<file path="src/rtl/wishbone_timer_slave.sv">
// Wishbone B4 classic slave holding a prescaled 32-bit up-counter with compare match,
// auto-reload and a level interrupt. Single-cycle acknowledge, byte-lane writes.
module wishbone_timer_slave #(
    parameter int DATA_WIDTH = 32,
    parameter int ADDR_WIDTH = 32
) (
    input  logic                  i_CLK,
    input  logic                  i_RST,
    input  logic [ADDR_WIDTH-1:0] i_ADDR,
    input  logic [DATA_WIDTH-1:0] i_DATA,
    output logic [DATA_WIDTH-1:0] o_DATA,
    input  logic                  i_WE,
    input  logic [3:0]            i_SEL,
    input  logic                  i_STB,
    input  logic                  i_CYC,
    output logic                  o_ACK,
    input  logic                  i_TAGN,
    output logic                  o_TAGN,
    output logic                  o_IRQ
);

    localparam logic [2:0] A_CTRL = 3'd0;
    localparam logic [2:0] A_PRE  = 3'd1;
    localparam logic [2:0] A_CNT  = 3'd2;
    localparam logic [2:0] A_CMP  = 3'd3;
    localparam logic [2:0] A_STAT = 3'd4;

    logic [2:0]  ctrl_q, ctrl_d;
    logic [15:0] prescale_q, prescale_d;
    logic [15:0] ps_q, ps_d;
    logic [31:0] count_q, count_d;
    logic [31:0] compare_q, compare_d;
    logic        match_q, match_d;
    logic        ack_q, ack_d;
    logic [31:0] rdata_q, rdata_d;
    logic        tagn_q, tagn_d;

    logic [2:0]  idx;
    logic        acc;
    logic        wr;
    logic        tick;
    logic        hit;
    logic        cnt_wr;
    logic [31:0] lane_mask;
    logic [31:0] cur;
    logic [31:0] wm;
    logic        unused_addr;

    assign unused_addr = ^{i_ADDR[ADDR_WIDTH-1:5], i_ADDR[1:0]};

    assign o_ACK  = ack_q;
    assign o_DATA = rdata_q;
    assign o_TAGN = tagn_q;
    assign o_IRQ  = match_q & ctrl_q[2];

    always_comb begin
        idx       = i_ADDR[4:2];
        acc       = i_CYC & i_STB & ~ack_q;
        wr        = acc & i_WE;
        cnt_wr    = wr && (idx == A_CNT);
        tick      = ctrl_q[0] && (ps_q == prescale_q);
        hit       = (count_q == compare_q);
        lane_mask = {{8{i_SEL[3]}}, {8{i_SEL[2]}}, {8{i_SEL[1]}}, {8{i_SEL[0]}}};

        case (idx)
            A_CTRL:  cur = {29'd0, ctrl_q};
            A_PRE:   cur = {16'd0, prescale_q};
            A_CNT:   cur = count_q;
            A_CMP:   cur = compare_q;
            A_STAT:  cur = {31'd0, match_q};
            default: cur = 32'd0;
        endcase
        wm = (cur & ~lane_mask) | (i_DATA & lane_mask);

        ctrl_d     = ctrl_q;
        prescale_d = prescale_q;
        compare_d  = compare_q;
        match_d    = match_q;
        ack_d      = acc;
        rdata_d    = (acc && !i_WE) ? cur : 32'd0;
        tagn_d     = acc ? i_TAGN : tagn_q;

        if (!ctrl_q[0] || tick) begin
            ps_d = 16'd0;
        end else begin
            ps_d = ps_q + 16'd1;
        end

        // With AUTORELOAD the match cycle itself restarts from 0; otherwise plain wrap-around.
        if (tick) begin
            count_d = (hit && ctrl_q[1]) ? 32'd0 : count_q + 32'd1;
        end else begin
            count_d = count_q;
        end

        if (wr) begin
            case (idx)
                A_CTRL: ctrl_d = wm[2:0];
                A_PRE: begin
                    prescale_d = wm[15:0];
                    ps_d       = 16'd0;
                end
                A_CNT:  count_d   = wm;
                A_CMP:  compare_d = wm;
                A_STAT: if (i_SEL[0] && i_DATA[0]) match_d = 1'b0;
                default: ;
            endcase
        end

        // A coincident bus write to COUNT swallows the tick, match included.
        if (tick && hit && !cnt_wr) begin
            match_d = 1'b1;
        end
    end

    always_ff @(posedge i_CLK or posedge i_RST) begin
        if (i_RST) begin
            ctrl_q     <= 3'd0;
            prescale_q <= 16'd0;
            ps_q       <= 16'd0;
            count_q    <= 32'd0;
            compare_q  <= 32'hFFFF_FFFF;
            match_q    <= 1'b0;
            ack_q      <= 1'b0;
            rdata_q    <= 32'd0;
            tagn_q     <= 1'b0;
        end else begin
            ctrl_q     <= ctrl_d;
            prescale_q <= prescale_d;
            ps_q       <= ps_d;
            count_q    <= count_d;
            compare_q  <= compare_d;
            match_q    <= match_d;
            ack_q      <= ack_d;
            rdata_q    <= rdata_d;
            tagn_q     <= tagn_d;
        end
    end

endmodule

</file>
<file path="config.mk">
export PLATFORM = ihp-sg13g2
export DESIGN_NAME = wishbone_timer_slave
export DESIGN_NICKNAME = d
export VERILOG_FILES = /design/src/rtl/wishbone_timer_slave.sv
export SDC_FILE = /design/constraint.sdc
export NUM_CORES = 1
export LEC_CHECK = 0
export BUFFER_PORTS_ARGS = -buffer_cell sg13g2_buf_2
export CELL_PAD_IN_SITES_DETAIL_PLACEMENT = 0
export CELL_PAD_IN_SITES_GLOBAL_PLACEMENT = 2
export CORE_MARGIN = 24
export CORE_UTILIZATION = 43
export CTS_BUF_LIST = sg13g2_buf_8
export CTS_CLUSTER_DIAMETER = 150
export CTS_CLUSTER_SIZE = 6
export DETAILED_ROUTE_END_ITERATION = 7
export GPL_ROUTABILITY_DRIVEN = 0
export PLACE_DENSITY_LB_ADDON = 0.1
export SETUP_SLACK_MARGIN = 0.5
export SYNTH_ARGS = -nofsm -noshare
export SYNTH_HDL_FRONTEND = slang
export SYNTH_SLANG_ARGS = --single-unit
</file>
<file path="constraint.sdc">
create_clock -name i_CLK -period 9.5 [get_ports i_CLK]
set_clock_uncertainty 0.15 [all_clocks]
set_input_delay 1.425 -clock i_CLK [delete_from_list [all_inputs] [get_ports i_CLK]]
set_output_delay 1.425 -clock i_CLK [all_outputs]
set_load 0.005 [all_outputs]
</file>
==> results of run 1 <==
[power by group through the flow]
stage / registers (mW) / clock network, mW / logic [mW]
2_1_floorplan: 0.883 / 0 / 0.234
3_3_place_gp: 0.902 / 0 / 0.260
3_5_place_dp: 0.903 / 0 / 0.261
4_1_cts: 0.898 / 0.573 / 0.264
5_1_grt: 0.905 / 0.601 / 0.293
6_report: 0.898 / 0.567 / 0.264
[flip-flops by register name, indices dropped and copies added (netlist names)]
register,flops
o_DATA,32
ps_q,16
o_ACK,1
compare_q,32
o_TAGN,1
match_q,1
prescale_q,16
count_q,32
ctrl_q,3
[layer usage]
| layer | track usage, % | vias up | routed length [µm] |
|---|---|---|---|
| Metal1 | - | 3270 | - |
| Metal2 | 17.8 | 3012 | 14900 |
| Metal3 | 14.1 | 114 | 15400 |
| Metal4 | 0.136 | 0 | 606 |
| Metal5 | 0 | - | 0 |
[synthesized netlist by cell type, types with 16 or more instances]
master,count
and2_1,27
inv_1,27
o21ai_1,55
nand3_1,59
a21oi_1,28
nor3_1,20
buf_2,29
mux2_1,38
nor2_1,55
xor2_1,62
nand2_1,108
buf_1,40
or2_1,16
dfrbpq_1,134
nand4_1,51
[cell type report]
cell class | count | area [µm²] | share of cell area (%)
sequential | 134 | 6560 | 42.3
inverter | 27 | 147 | 0.947
clock buffer | 49 | 1160 | 7.45
timing repair buffer | 157 | 1280 | 8.26
multi-input combinational | 607 | 6340 | 40.8
clock inverter | 6 | 32.7 | 0.210
[metrics by stage]
step | worst slack [ps] | hold WS (ps)
6_report | 6370 | 153
5_1_grt | 6170 | 173
4_1_cts | 6310 | 155
3_5_place_dp | 6010 | 148
3_3_place_gp | 6030 | 143
2_1_floorplan | 5430 | 130
[layout by cell type (no fill, tap or decap)]
| cell type | synthesis | final |
|---|---|---|
| dfrbpq_1 | 134 | 134 |
| nand2_1 | 108 | 108 |
| buf_2 | 29 | 79 |
| buf_1 | 40 | 78 |
| xor2_1 | 62 | 62 |
| nand3_1 | 59 | 59 |
| o21ai_1 | 55 | 55 |
| nor2_1 | 55 | 55 |
| nand4_1 | 51 | 51 |
| buf_8 | 6 | 49 |
| mux2_1 | 38 | 38 |
| inv_1 | 27 | 33 |
| a21oi_1 | 28 | 28 |
| and2_1 | 27 | 27 |
| nor3_1 | 20 | 20 |
| or2_1 | 16 | 16 |
| nor4_1 | 15 | 15 |
| xnor2_1 | 15 | 15 |
| a22oi_1 | 13 | 13 |
| nor2b_1 | 9 | 9 |
| and3_1 | 8 | 8 |
| and4_1 | 6 | 6 |
| nand2b_1 | 4 | 4 |
| or3_1 | 4 | 4 |
| nor4_2 | 4 | 4 |
| nand3b_1 | 3 | 3 |
| a221oi_1 | 3 | 3 |
| mux4_1 | 2 | 2 |
| nor3_2 | 1 | 1 |
| nor2_2 | 1 | 1 |
[cell families (layout without fill, tap and decap cells)]
logic type / after synthesis / count (layout) / synth area share, %
and+or+nand+nor: 391 / 391 / 25.3
muxes: 40 / 40 / 5.51
xor gates and xnor gates: 77 / 77 / 8.04
DFF: 134 / 134 / 47.2
AOI/OAI and AO/OA: 99 / 99 / 6.74
buffers and inverters: 113 / 239 / 7.20
[worst max-delay path, cell delays in order]
cell	delay [ps]
buf_2	50
nand3b_1	150
or2_1	260
nor4_1	470
buf_1	290
buf_1	270
mux2_1	230
[path summary, 6_finish.rpt]
kind,from,endpoint,cells past startpoint
worst max-delay path,i_CYC,prescale_q[12]$_DFFE_PP0P_,7
worst min-delay path,compare_q[7]$_DFFE_PP1P_,compare_q[7]$_DFFE_PP1P_,2
worst max register to register,ps_q[9]$_DFF_PP0_,count_q[17]$_DFF_PP0_,7
worst min register to register,compare_q[7]$_DFFE_PP1P_,compare_q[7]$_DFFE_PP1P_,2
max in group asynchronous,i_RST,ps_q[15]$_DFF_PP0_,7
min in group asynchronous,i_RST,o_DATA[30]$_DFF_PP0_,2
==> results.yml, run 1 <==
floorplanning:
  die-area_um2: 51900
  fp.coreArea_um2: 31200
  die_w_um: 228
  pin_count: 109
  initial_core_util_pct: 44.5
  die_h_um: 228
  n_tap_cell: 0
  row_count: 46
critical_path:
  r2r_setup_slack_ps: 7110
  start_kind: "primary input"
  critPathKind: "primary input to register"
  worstPathRequired_ps: 9530
  crit_arrival_ps: 3160
  path_max_fanout: 8
  end_kind: "register"
routing:
  drtPass1Iterations: 4
  post_drt_wl_per_cell_um: 31.5
  vias_per_cell: 6.53
  drc: 0
  routed_wl_mm: 30.9
  drt_iter0_drc: 280
  vias: 6396
  ant_nets: 0
clocking:
  clockBufferDepth: 3
  cts_buffers: 49
  cts_setup_buffers: 0
  cts_hold_buffers: 0
  clk_pin_slew_ps: 20
  cts_max_level: 5
  cts_root_buf: "buf_8"
  cts_tree: "done"
  insertion_delay_ps: 300
  cts_resized: 0
  cts.sinks: 134
pwr:
  p_clk_share_pct: 32.8
  total_power_mw: 1.73
  leakagePower_nw: 1060
  power.switching_mw: 0.388
  peakVddDrop_mv: 0.947
  intPower_mw: 1.34
  p_comb_share_pct: 15.3
  pwr_density_cell_nw_per_um2: 111
  switching_share_pct: 22.5
  p_seq_share_pct: 51.9
run:
  cap_violations: 0
timing:
  rsz0062_at_grt: "false"
  tns_ps: 0
  period_share_pct: 33.0
  finalSetupViolCount: 0
  fanout_violations: 1
  relSlewSlack_pct: 78.5
  maxSlewViolCount: 0
  finalHoldViolations: 0
  finalCriticalPeriod_ps: 3130
  fmax_ghz: 0.319
  worstMarginPinSlew_ps: 539
yosys:
  synth_top_cell_by_area: "dfrbpq_1"
  syn_nets: 928
  ys_ff_latch: 134
  yosysTopAreaCellShare_pct: 47.2
  synthFlopType: "dfrbpq_1"
  syn_inst: 854
  synth_warnings: 1
  yosys.cell_types.count: 31
  syn_avg_cell_area_um2: 16.3
  syn-cell-area_um2: 13900
  yosys-top-cells-area: "dfrbpq_1, xor2_1, nand2_1"
  synth.yosys.seq_area_share_pct: 47.2
final_layout:
  drive_gt1_share_pct: 13.7
  final-instance-count-excl-fill: 980
  utilization_pct: 49.7
  syn_to_final_growth_pct: 11.6
  nets: 1050
  nFillCells: 1847
  insertedDiodeCount: 0
  design_area_um2: 15500
grt:
  grt_max_degree: 17
  grt_pass1_vias: 6721
  antenna_found_initial: 0
  grt_overflow: 0
  grt_pass1_wl_mm: 46.9
  track_usage_pct: 7.92
placed_design:
  port_buffers: 79
  hpwl_mm: 24.0
  placedCellCount: 925
  dpl-instance-area_um2: 14300
run_status:
  status: "finished, violations left"
  violations: "max-fanout violations"
min_path:
  worstHoldPathType: "register to register"
(Power assumes the default switching activity.)
==> run 2: changes to the inputs <==
--- a/config.mk
+++ b/config.mk
@@ -9,7 +9,7 @@
 export CELL_PAD_IN_SITES_DETAIL_PLACEMENT = 0
 export CELL_PAD_IN_SITES_GLOBAL_PLACEMENT = 2
 export CORE_MARGIN = 24
-export CORE_UTILIZATION = 43
+export CORE_UTILIZATION = 36
 export CTS_BUF_LIST = sg13g2_buf_8
 export CTS_CLUSTER_DIAMETER = 150
 export CTS_CLUSTER_SIZE = 6
==> constraint.sdc (replaced) <==
create_clock -name i_CLK -period 2.85 [get_ports i_CLK]
set_clock_uncertainty 0.15 [all_clocks]
set_input_delay 0.4275 -clock i_CLK [delete_from_list [all_inputs] [get_ports i_CLK]]
set_output_delay 0.4275 -clock i_CLK [all_outputs]
set_load 0.005 [all_outputs]
==> run 2 against run 1 <==
The flow still finishes with violations (max-fanout violations). Non-clock buffer count is 14 higher. First-iteration DRC count is 7.9% lower. Hold slack worse by 4.1 ps. Global-route usage is 0.52 points lower. Critical endpoint is now count_q[30]$_DFF_PP0_.
==> results.yml, run 2 (synthesis gave the netlist of run 1 again) <==
run_status:
  status: "finished, violations left"
  violations: "max-fanout violations"
critical_path:
  worst_path_largest_cell_delay_ps: 330
  critPathKind: "register to register"
  path_cells: "nand3_1 > or3_1 > or3_1 > nor4_2 > a221oi_1 > nor4_2"
  end_kind: "register"
  start_kind: "register"
  crit_arrival_ps: 2130
  critPathSlowestCell: "nand3_1"
  path_max_fanout: 8
  crit_family: "simple AND/OR/NAND/NOR gates"
  worstPathRequired_ps: 2880
  path_buf_inv: 0
clocking:
  cts_root_buf: "buf_8"
  cts_buffers: 49
  cts_resized: 0
  cts_max_level: 5
  clockBufferDepth: 3
  cts_tree: "done"
  clk_pin_slew_ps: 30
  cts_hold_buffers: 0
  insertion_delay_ps: 310
  cts_setup_buffers: 0
  cts.sinks: 134
floorplanning:
  die-area_um2: 59800
  pin_count: 109
  initial_core_util_pct: 36.7
  n_tap_cell: 0
  row_count: 51
  die_h_um: 245
  fp.coreArea_um2: 37800
  die_w_um: 245
timing:
  finalSetupViolCount: 0
  fanout_violations: 1
  maxSlewViolCount: 0
  tns_ps: 0
  fmax_ghz: 0.475
  rsz0062_at_grt: "false"
  holdWs_ps: 149
  worstMarginPinSlew_ps: 583
  final.setup.worst_slack_ps: 744
  period_share_pct: 73.9
  finalCriticalPeriod_ps: 2110
  relSlewSlack_pct: 76.8
  finalHoldViolations: 0
final_layout:
  drive_gt1_share_pct: 14.2
  utilization_pct: 41.3
  design_area_um2: 15600
  insertedDiodeCount: 0
  syn_to_final_growth_pct: 12.5
  multi_input_area_um2: 6340
  mostFrequentLayoutCells: "dfrbpq_1, nand2_1, buf_1, buf_2, xor2_1"
  final_common_cell: "dfrbpq_1"
  ff_latch_area_um2: 6560
  final-instance-count-excl-fill: 994
  nets: 1064
  nFillCells: 2352
routing:
  drt_iter0_drc: 258
  ant_nets: 0
  drtPass1Iterations: 4
  routed_wl_mm: 33.0
  drc: 0
  vias: 6437
  vias_per_cell: 6.48
  post_drt_wl_per_cell_um: 33.1
pwr:
  peakVddDrop_mv: 12.3
  leakagePower_nw: 1470
  total_power_mw: 5.79
  pwr_density_cell_nw_per_um2: 370
grt:
  grt_max_degree: 17
  grt_pass1_wl_mm: 49.7
  grtUsagemetal2_pct: 17.0
  use_metal4_pct: 0.0587
  grt_overflow: 0
  grt_pass1_vias: 6754
  track_usage_pct: 7.41
  grt_use_metal3_pct: 13.0
  antenna_found_initial: 0
  busiest_layer: "Metal2"
placed_design:
  dpl-instance-area_um2: 14400
  port_buffers: 79
  post-place-ws_ps: 540
  hpwl_mm: 25.9
  placedCellCount: 936
min_path:
  worstHoldPathType: "register to register"
run:
  cap_violations: 0
[run 2: changes by cell type in the layout (fill, tap and decap cells not counted)]
cell	before	now
buf_1	78	86
buf_2	79	84
buf_4	0	1
inv_1	33	32
inv_2	0	1
[run 2: per-layer routing]
| layer | vias up | wire length, µm |
|---|---|---|
| Metal3 | 124 | 16000 |
| Metal4 | 4 | 962 |
| Metal1 | 3297 | - |
| Metal2 | 3012 | 15900 |
| Metal5 | - | 56 |
[run 2: path summary, 6_finish.rpt]
kind,startpoint,endpoint,slack [ps],depth (start not counted)
worst max-delay path,count_q[1]$_DFF_PP0_,count_q[30]$_DFF_PP0_,740,6
worst min-delay path,compare_q[2]$_DFFE_PP1P_,compare_q[2]$_DFFE_PP1P_,150,2
worst max register to register,count_q[1]$_DFF_PP0_,count_q[30]$_DFF_PP0_,740,6
worst min register to register,compare_q[2]$_DFFE_PP1P_,compare_q[2]$_DFFE_PP1P_,150,2
max in group asynchronous,i_RST,o_DATA[3]$_DFF_PP0_,1500,5
min in group asynchronous,i_RST,compare_q[29]$_DFFE_PP1P_,210,2
[run 2: area by class of cell]
type                    instances  share of cell area [%]
clock buffers                  49                    7.39
clock inverters                 6                   0.209
inverters                      27                   0.951
multi-input cells             607                    40.5
flip-flops and latches        134                    42.0
repair buffers                171                    8.95
[run 2: worst register-to-register path, delay by kind of cell (launching register included)]
kind	cells	stage delay (ps)
and+or+nand+nor	5	1400
DFF	1	260
AOI/OAI and AO/OA	1	180
[run 2: power breakdown]
group | switching, mW | internal, mW
Combinational | 0.520 | 0.379
Sequential | 0.168 | 2.83
Clock | 0.634 | 1.26
==> run 3: changes to the inputs <==
--- a/config.mk
+++ b/config.mk
@@ -5,11 +5,12 @@
 export SDC_FILE = /design/constraint.sdc
 export NUM_CORES = 1
 export LEC_CHECK = 0
+export ABC_AREA = 1
 export BUFFER_PORTS_ARGS = -buffer_cell sg13g2_buf_2
 export CELL_PAD_IN_SITES_DETAIL_PLACEMENT = 0
 export CELL_PAD_IN_SITES_GLOBAL_PLACEMENT = 2
 export CORE_MARGIN = 24
-export CORE_UTILIZATION = 36
+export CORE_UTILIZATION = 38
 export CTS_BUF_LIST = sg13g2_buf_8
 export CTS_CLUSTER_DIAMETER = 150
 export CTS_CLUSTER_SIZE = 6
==> constraint.sdc (replaced) <==
create_clock -name i_CLK -period 2 [get_ports i_CLK]
set_clock_uncertainty 0.15 [all_clocks]
set_input_delay 0.3 -clock i_CLK [delete_from_list [all_inputs] [get_ports i_CLK]]
set_output_delay 0.3 -clock i_CLK [all_outputs]
set_load 0.005 [all_outputs]
==> run 3 against run 2 <==
The flow finishes with violations (max-fanout violations, negative setup slack). Hold slack worse by 110 ps. Worst setup slack worse by 1500 ps. Synthesized area down 8.3%. Sequential power up 44%. Fmax down 23%. Non-clock buffer count up 220. Core utilization up 13 points. Critical path type unchanged. Critical endpoint is now count_q[16]$_DFF_PP0_.
==> results.yml, run 3 <==
critical_path:
  worstPathRequired_ps: 2010
  end_kind: "register"
  start_kind: "register"
  path_max_fanout: 2
  critPathKind: "register to register"
  crit_arrival_ps: 2760
floorplanning:
  die-area_um2: 53500
  pin_count: 109
  initial_core_util_pct: 39.3
  die_h_um: 231
  die_w_um: 231
  row_count: 47
  n_tap_cell: 0
  fp.coreArea_um2: 32500
timing:
  relSlewSlack_pct: 88.1
  finalHoldViolations: 0
  fanout_violations: 1
  finalSetupViolCount: 33
  final.setup.worst_slack_ps: -743
  fmax_ghz: 0.365
  period_share_pct: 137
  worstMarginPinSlew_ps: 298
  finalCriticalPeriod_ps: 2740
  rsz0062_at_grt: "true"
  maxSlewViolCount: 0
yosys:
  syn_avg_cell_area_um2: 14.7
  synth_warnings: 1
  synthFlopType: "dfrbpq_1"
  syn_inst: 866
  synth.yosys.seq_area_share_pct: 51.5
  yosysTopAreaCellShare_pct: 51.5
  synth_top_cell_by_area: "dfrbpq_1"
  synth.most_common_cell: "dfrbpq_1"
  yosys-top-cells-area: "dfrbpq_1, nand2_1, nor2_1"
  ys_ff_latch: 134
  yosys.cell_types.count: 30
  synthTopCellsByCount: "dfrbpq_1, nand2_1, nor2_1, inv_1, o21ai_1"
  syn-cell-area_um2: 12800
  syn_nets: 940
clocking:
  cts_tree: "done"
  insertion_delay_ps: 310
  cts_hold_buffers: 0
  cts_root_buf: "buf_8"
  clk_pin_slew_ps: 20
  cts.sinks: 134
  cts_buffers: 49
  clockBufferDepth: 3
  cts_max_level: 5
routing:
  routed_wl_mm: 33.9
  drtPass1Iterations: 4
  post_drt_wl_per_cell_um: 26.4
  drc: 0
  wl_metal4_mm: 1.36
  vias_per_cell: 5.71
  metal2_length_mm: 18.5
  wl_metal3_mm: 14.0
  ant_nets: 0
  vias: 7315
  drt_iter0_drc: 343
grt:
  track_usage_pct: 8.21
  antenna_found_initial: 0
  grt_max_degree: 17
  grt_overflow: 0
  grt_pass1_wl_mm: 50.7
  grt_pass1_vias: 7288
final_layout:
  insertedDiodeCount: 0
  final_common_cell: "buf_1"
  drive_gt1_share_pct: 24.8
  final-instance-count-excl-fill: 1282
  nets: 1352
  syn_to_final_growth_pct: 38.0
  mostFrequentLayoutCells: "buf_1, buf_2, dfrbpq_1, inv_1, nand2_1"
placed_design:
  hpwl_mm: 25.9
  port_buffers: 79
  placedCellCount: 1103
run_status:
  status: "finished, violations left"
  violations: "max-fanout violations, negative setup slack"
pwr:
  leakagePower_nw: 1030
  pwr_density_cell_nw_per_um2: 475
  peakVddDrop_mv: 8.51
  total_power_mw: 8.36
run:
  cap_violations: 0
min_path:
  worstHoldPathType: "primary input to register"
run 3: path summary, 6_finish.rpt:
| path | to | cells past startpoint | slack [ps] | startpoint |
|---|---|---|---|---|
| max | count_q[16]$_DFF_PP0_ | 26 | -740 | ps_q[12]$_DFF_PP0_ |
| min | o_TAGN$_DFFE_PP0P_ | 2 | 40 | i_TAGN |
| max reg2reg | count_q[16]$_DFF_PP0_ | 26 | -740 | ps_q[12]$_DFF_PP0_ |
| min reg2reg | o_TAGN$_DFFE_PP0P_ | 1 | 170 | o_TAGN$_DFFE_PP0P_ |
| max in group asynchronous | compare_q[20]$_DFFE_PP1P_ | 4 | 1010 | i_RST |
| min in group asynchronous | o_DATA[4]$_DFF_PP0_ | 2 | 100 | i_RST |
run 3: what timing repair did:
| action | CTS | global route |
|---|---|---|
| resized for setup | 65 | 76 |
| hold endpoints to repair | 0 | 0 |
| pin swaps | 20 | 41 |
| setup endpoints to repair | 81 | 91 |
| setup buffers | 92 | 32 |
run 3: cell type report:
cell class              instances  area, µm²
repair buffers                391       3560
multi-input cells             577       5530
clock inverters                 6       32.7
clock buffers                  49       1160
flip-flops and latches        134       6590
inverters                     125        740
fillers                      1878      14900
run 3: metrics by stage:
step	instance area (µm²)	util [%]	setup WS (ps)	TNS [ps]	hold WS, ps
floorplan	12800	-	-558	-4060	103
global placement	14800	45.4	-624	-6740	158
detailed placement	14800	45.4	-671	-7020	165
CTS	16900	52.1	-632	-13340	23.1
global route	17600	54.2	-985	-26230	20.0
finish	17600	54.2	-743	-19210	41.4
run 3: kinds of logic after synthesis:
family / after synthesis / synth area share, %
DFF: 134 / 51.5
muxes: 6 / 0.853
buffers and inverters: 155 / 7.37
and+or+nand+nor: 382 / 24.8
xor gates and xnor gates: 26 / 2.96
AOI/OAI and AO/OA: 163 / 12.6
run 3: worst max-delay path, cell delays in order, from the launching register on:
cell	delay, ps
dfrbpq_2	180
xnor2_1	140
buf_1	110
buf_1	70
buf_1	60
buf_1	60
buf_1	60
buf_1	60
buf_1	70
buf_1	60
buf_1	70
buf_1	80
buf_1	70
buf_1	60
buf_1	60
buf_2	80
nand4_1	110
nor2_2	110
and2_1	110
nand4_1	160
nor3_2	150
nand4_1	140
nor3_2	90
nand3_1	120
nand2_1	50
nand3_1	70
o21ai_1	50
run 3: metal layers:
metal	global-route usage, %	up-vias	share of wire [%]
Metal3	12.4	203	41
Metal5	0	-	0
Metal2	21.2	3315	55
Metal1	-	3797	-
Metal4	0.250	0	4.0
run 3: where the power goes:
| part | total (mW) | internal, mW | switching (mW) |
|---|---|---|---|
| combinational | 1.36 | 0.598 | 0.764 |
| clock | 2.69 | 1.80 | 0.896 |
| sequential | 4.31 | 4.13 | 0.183 |
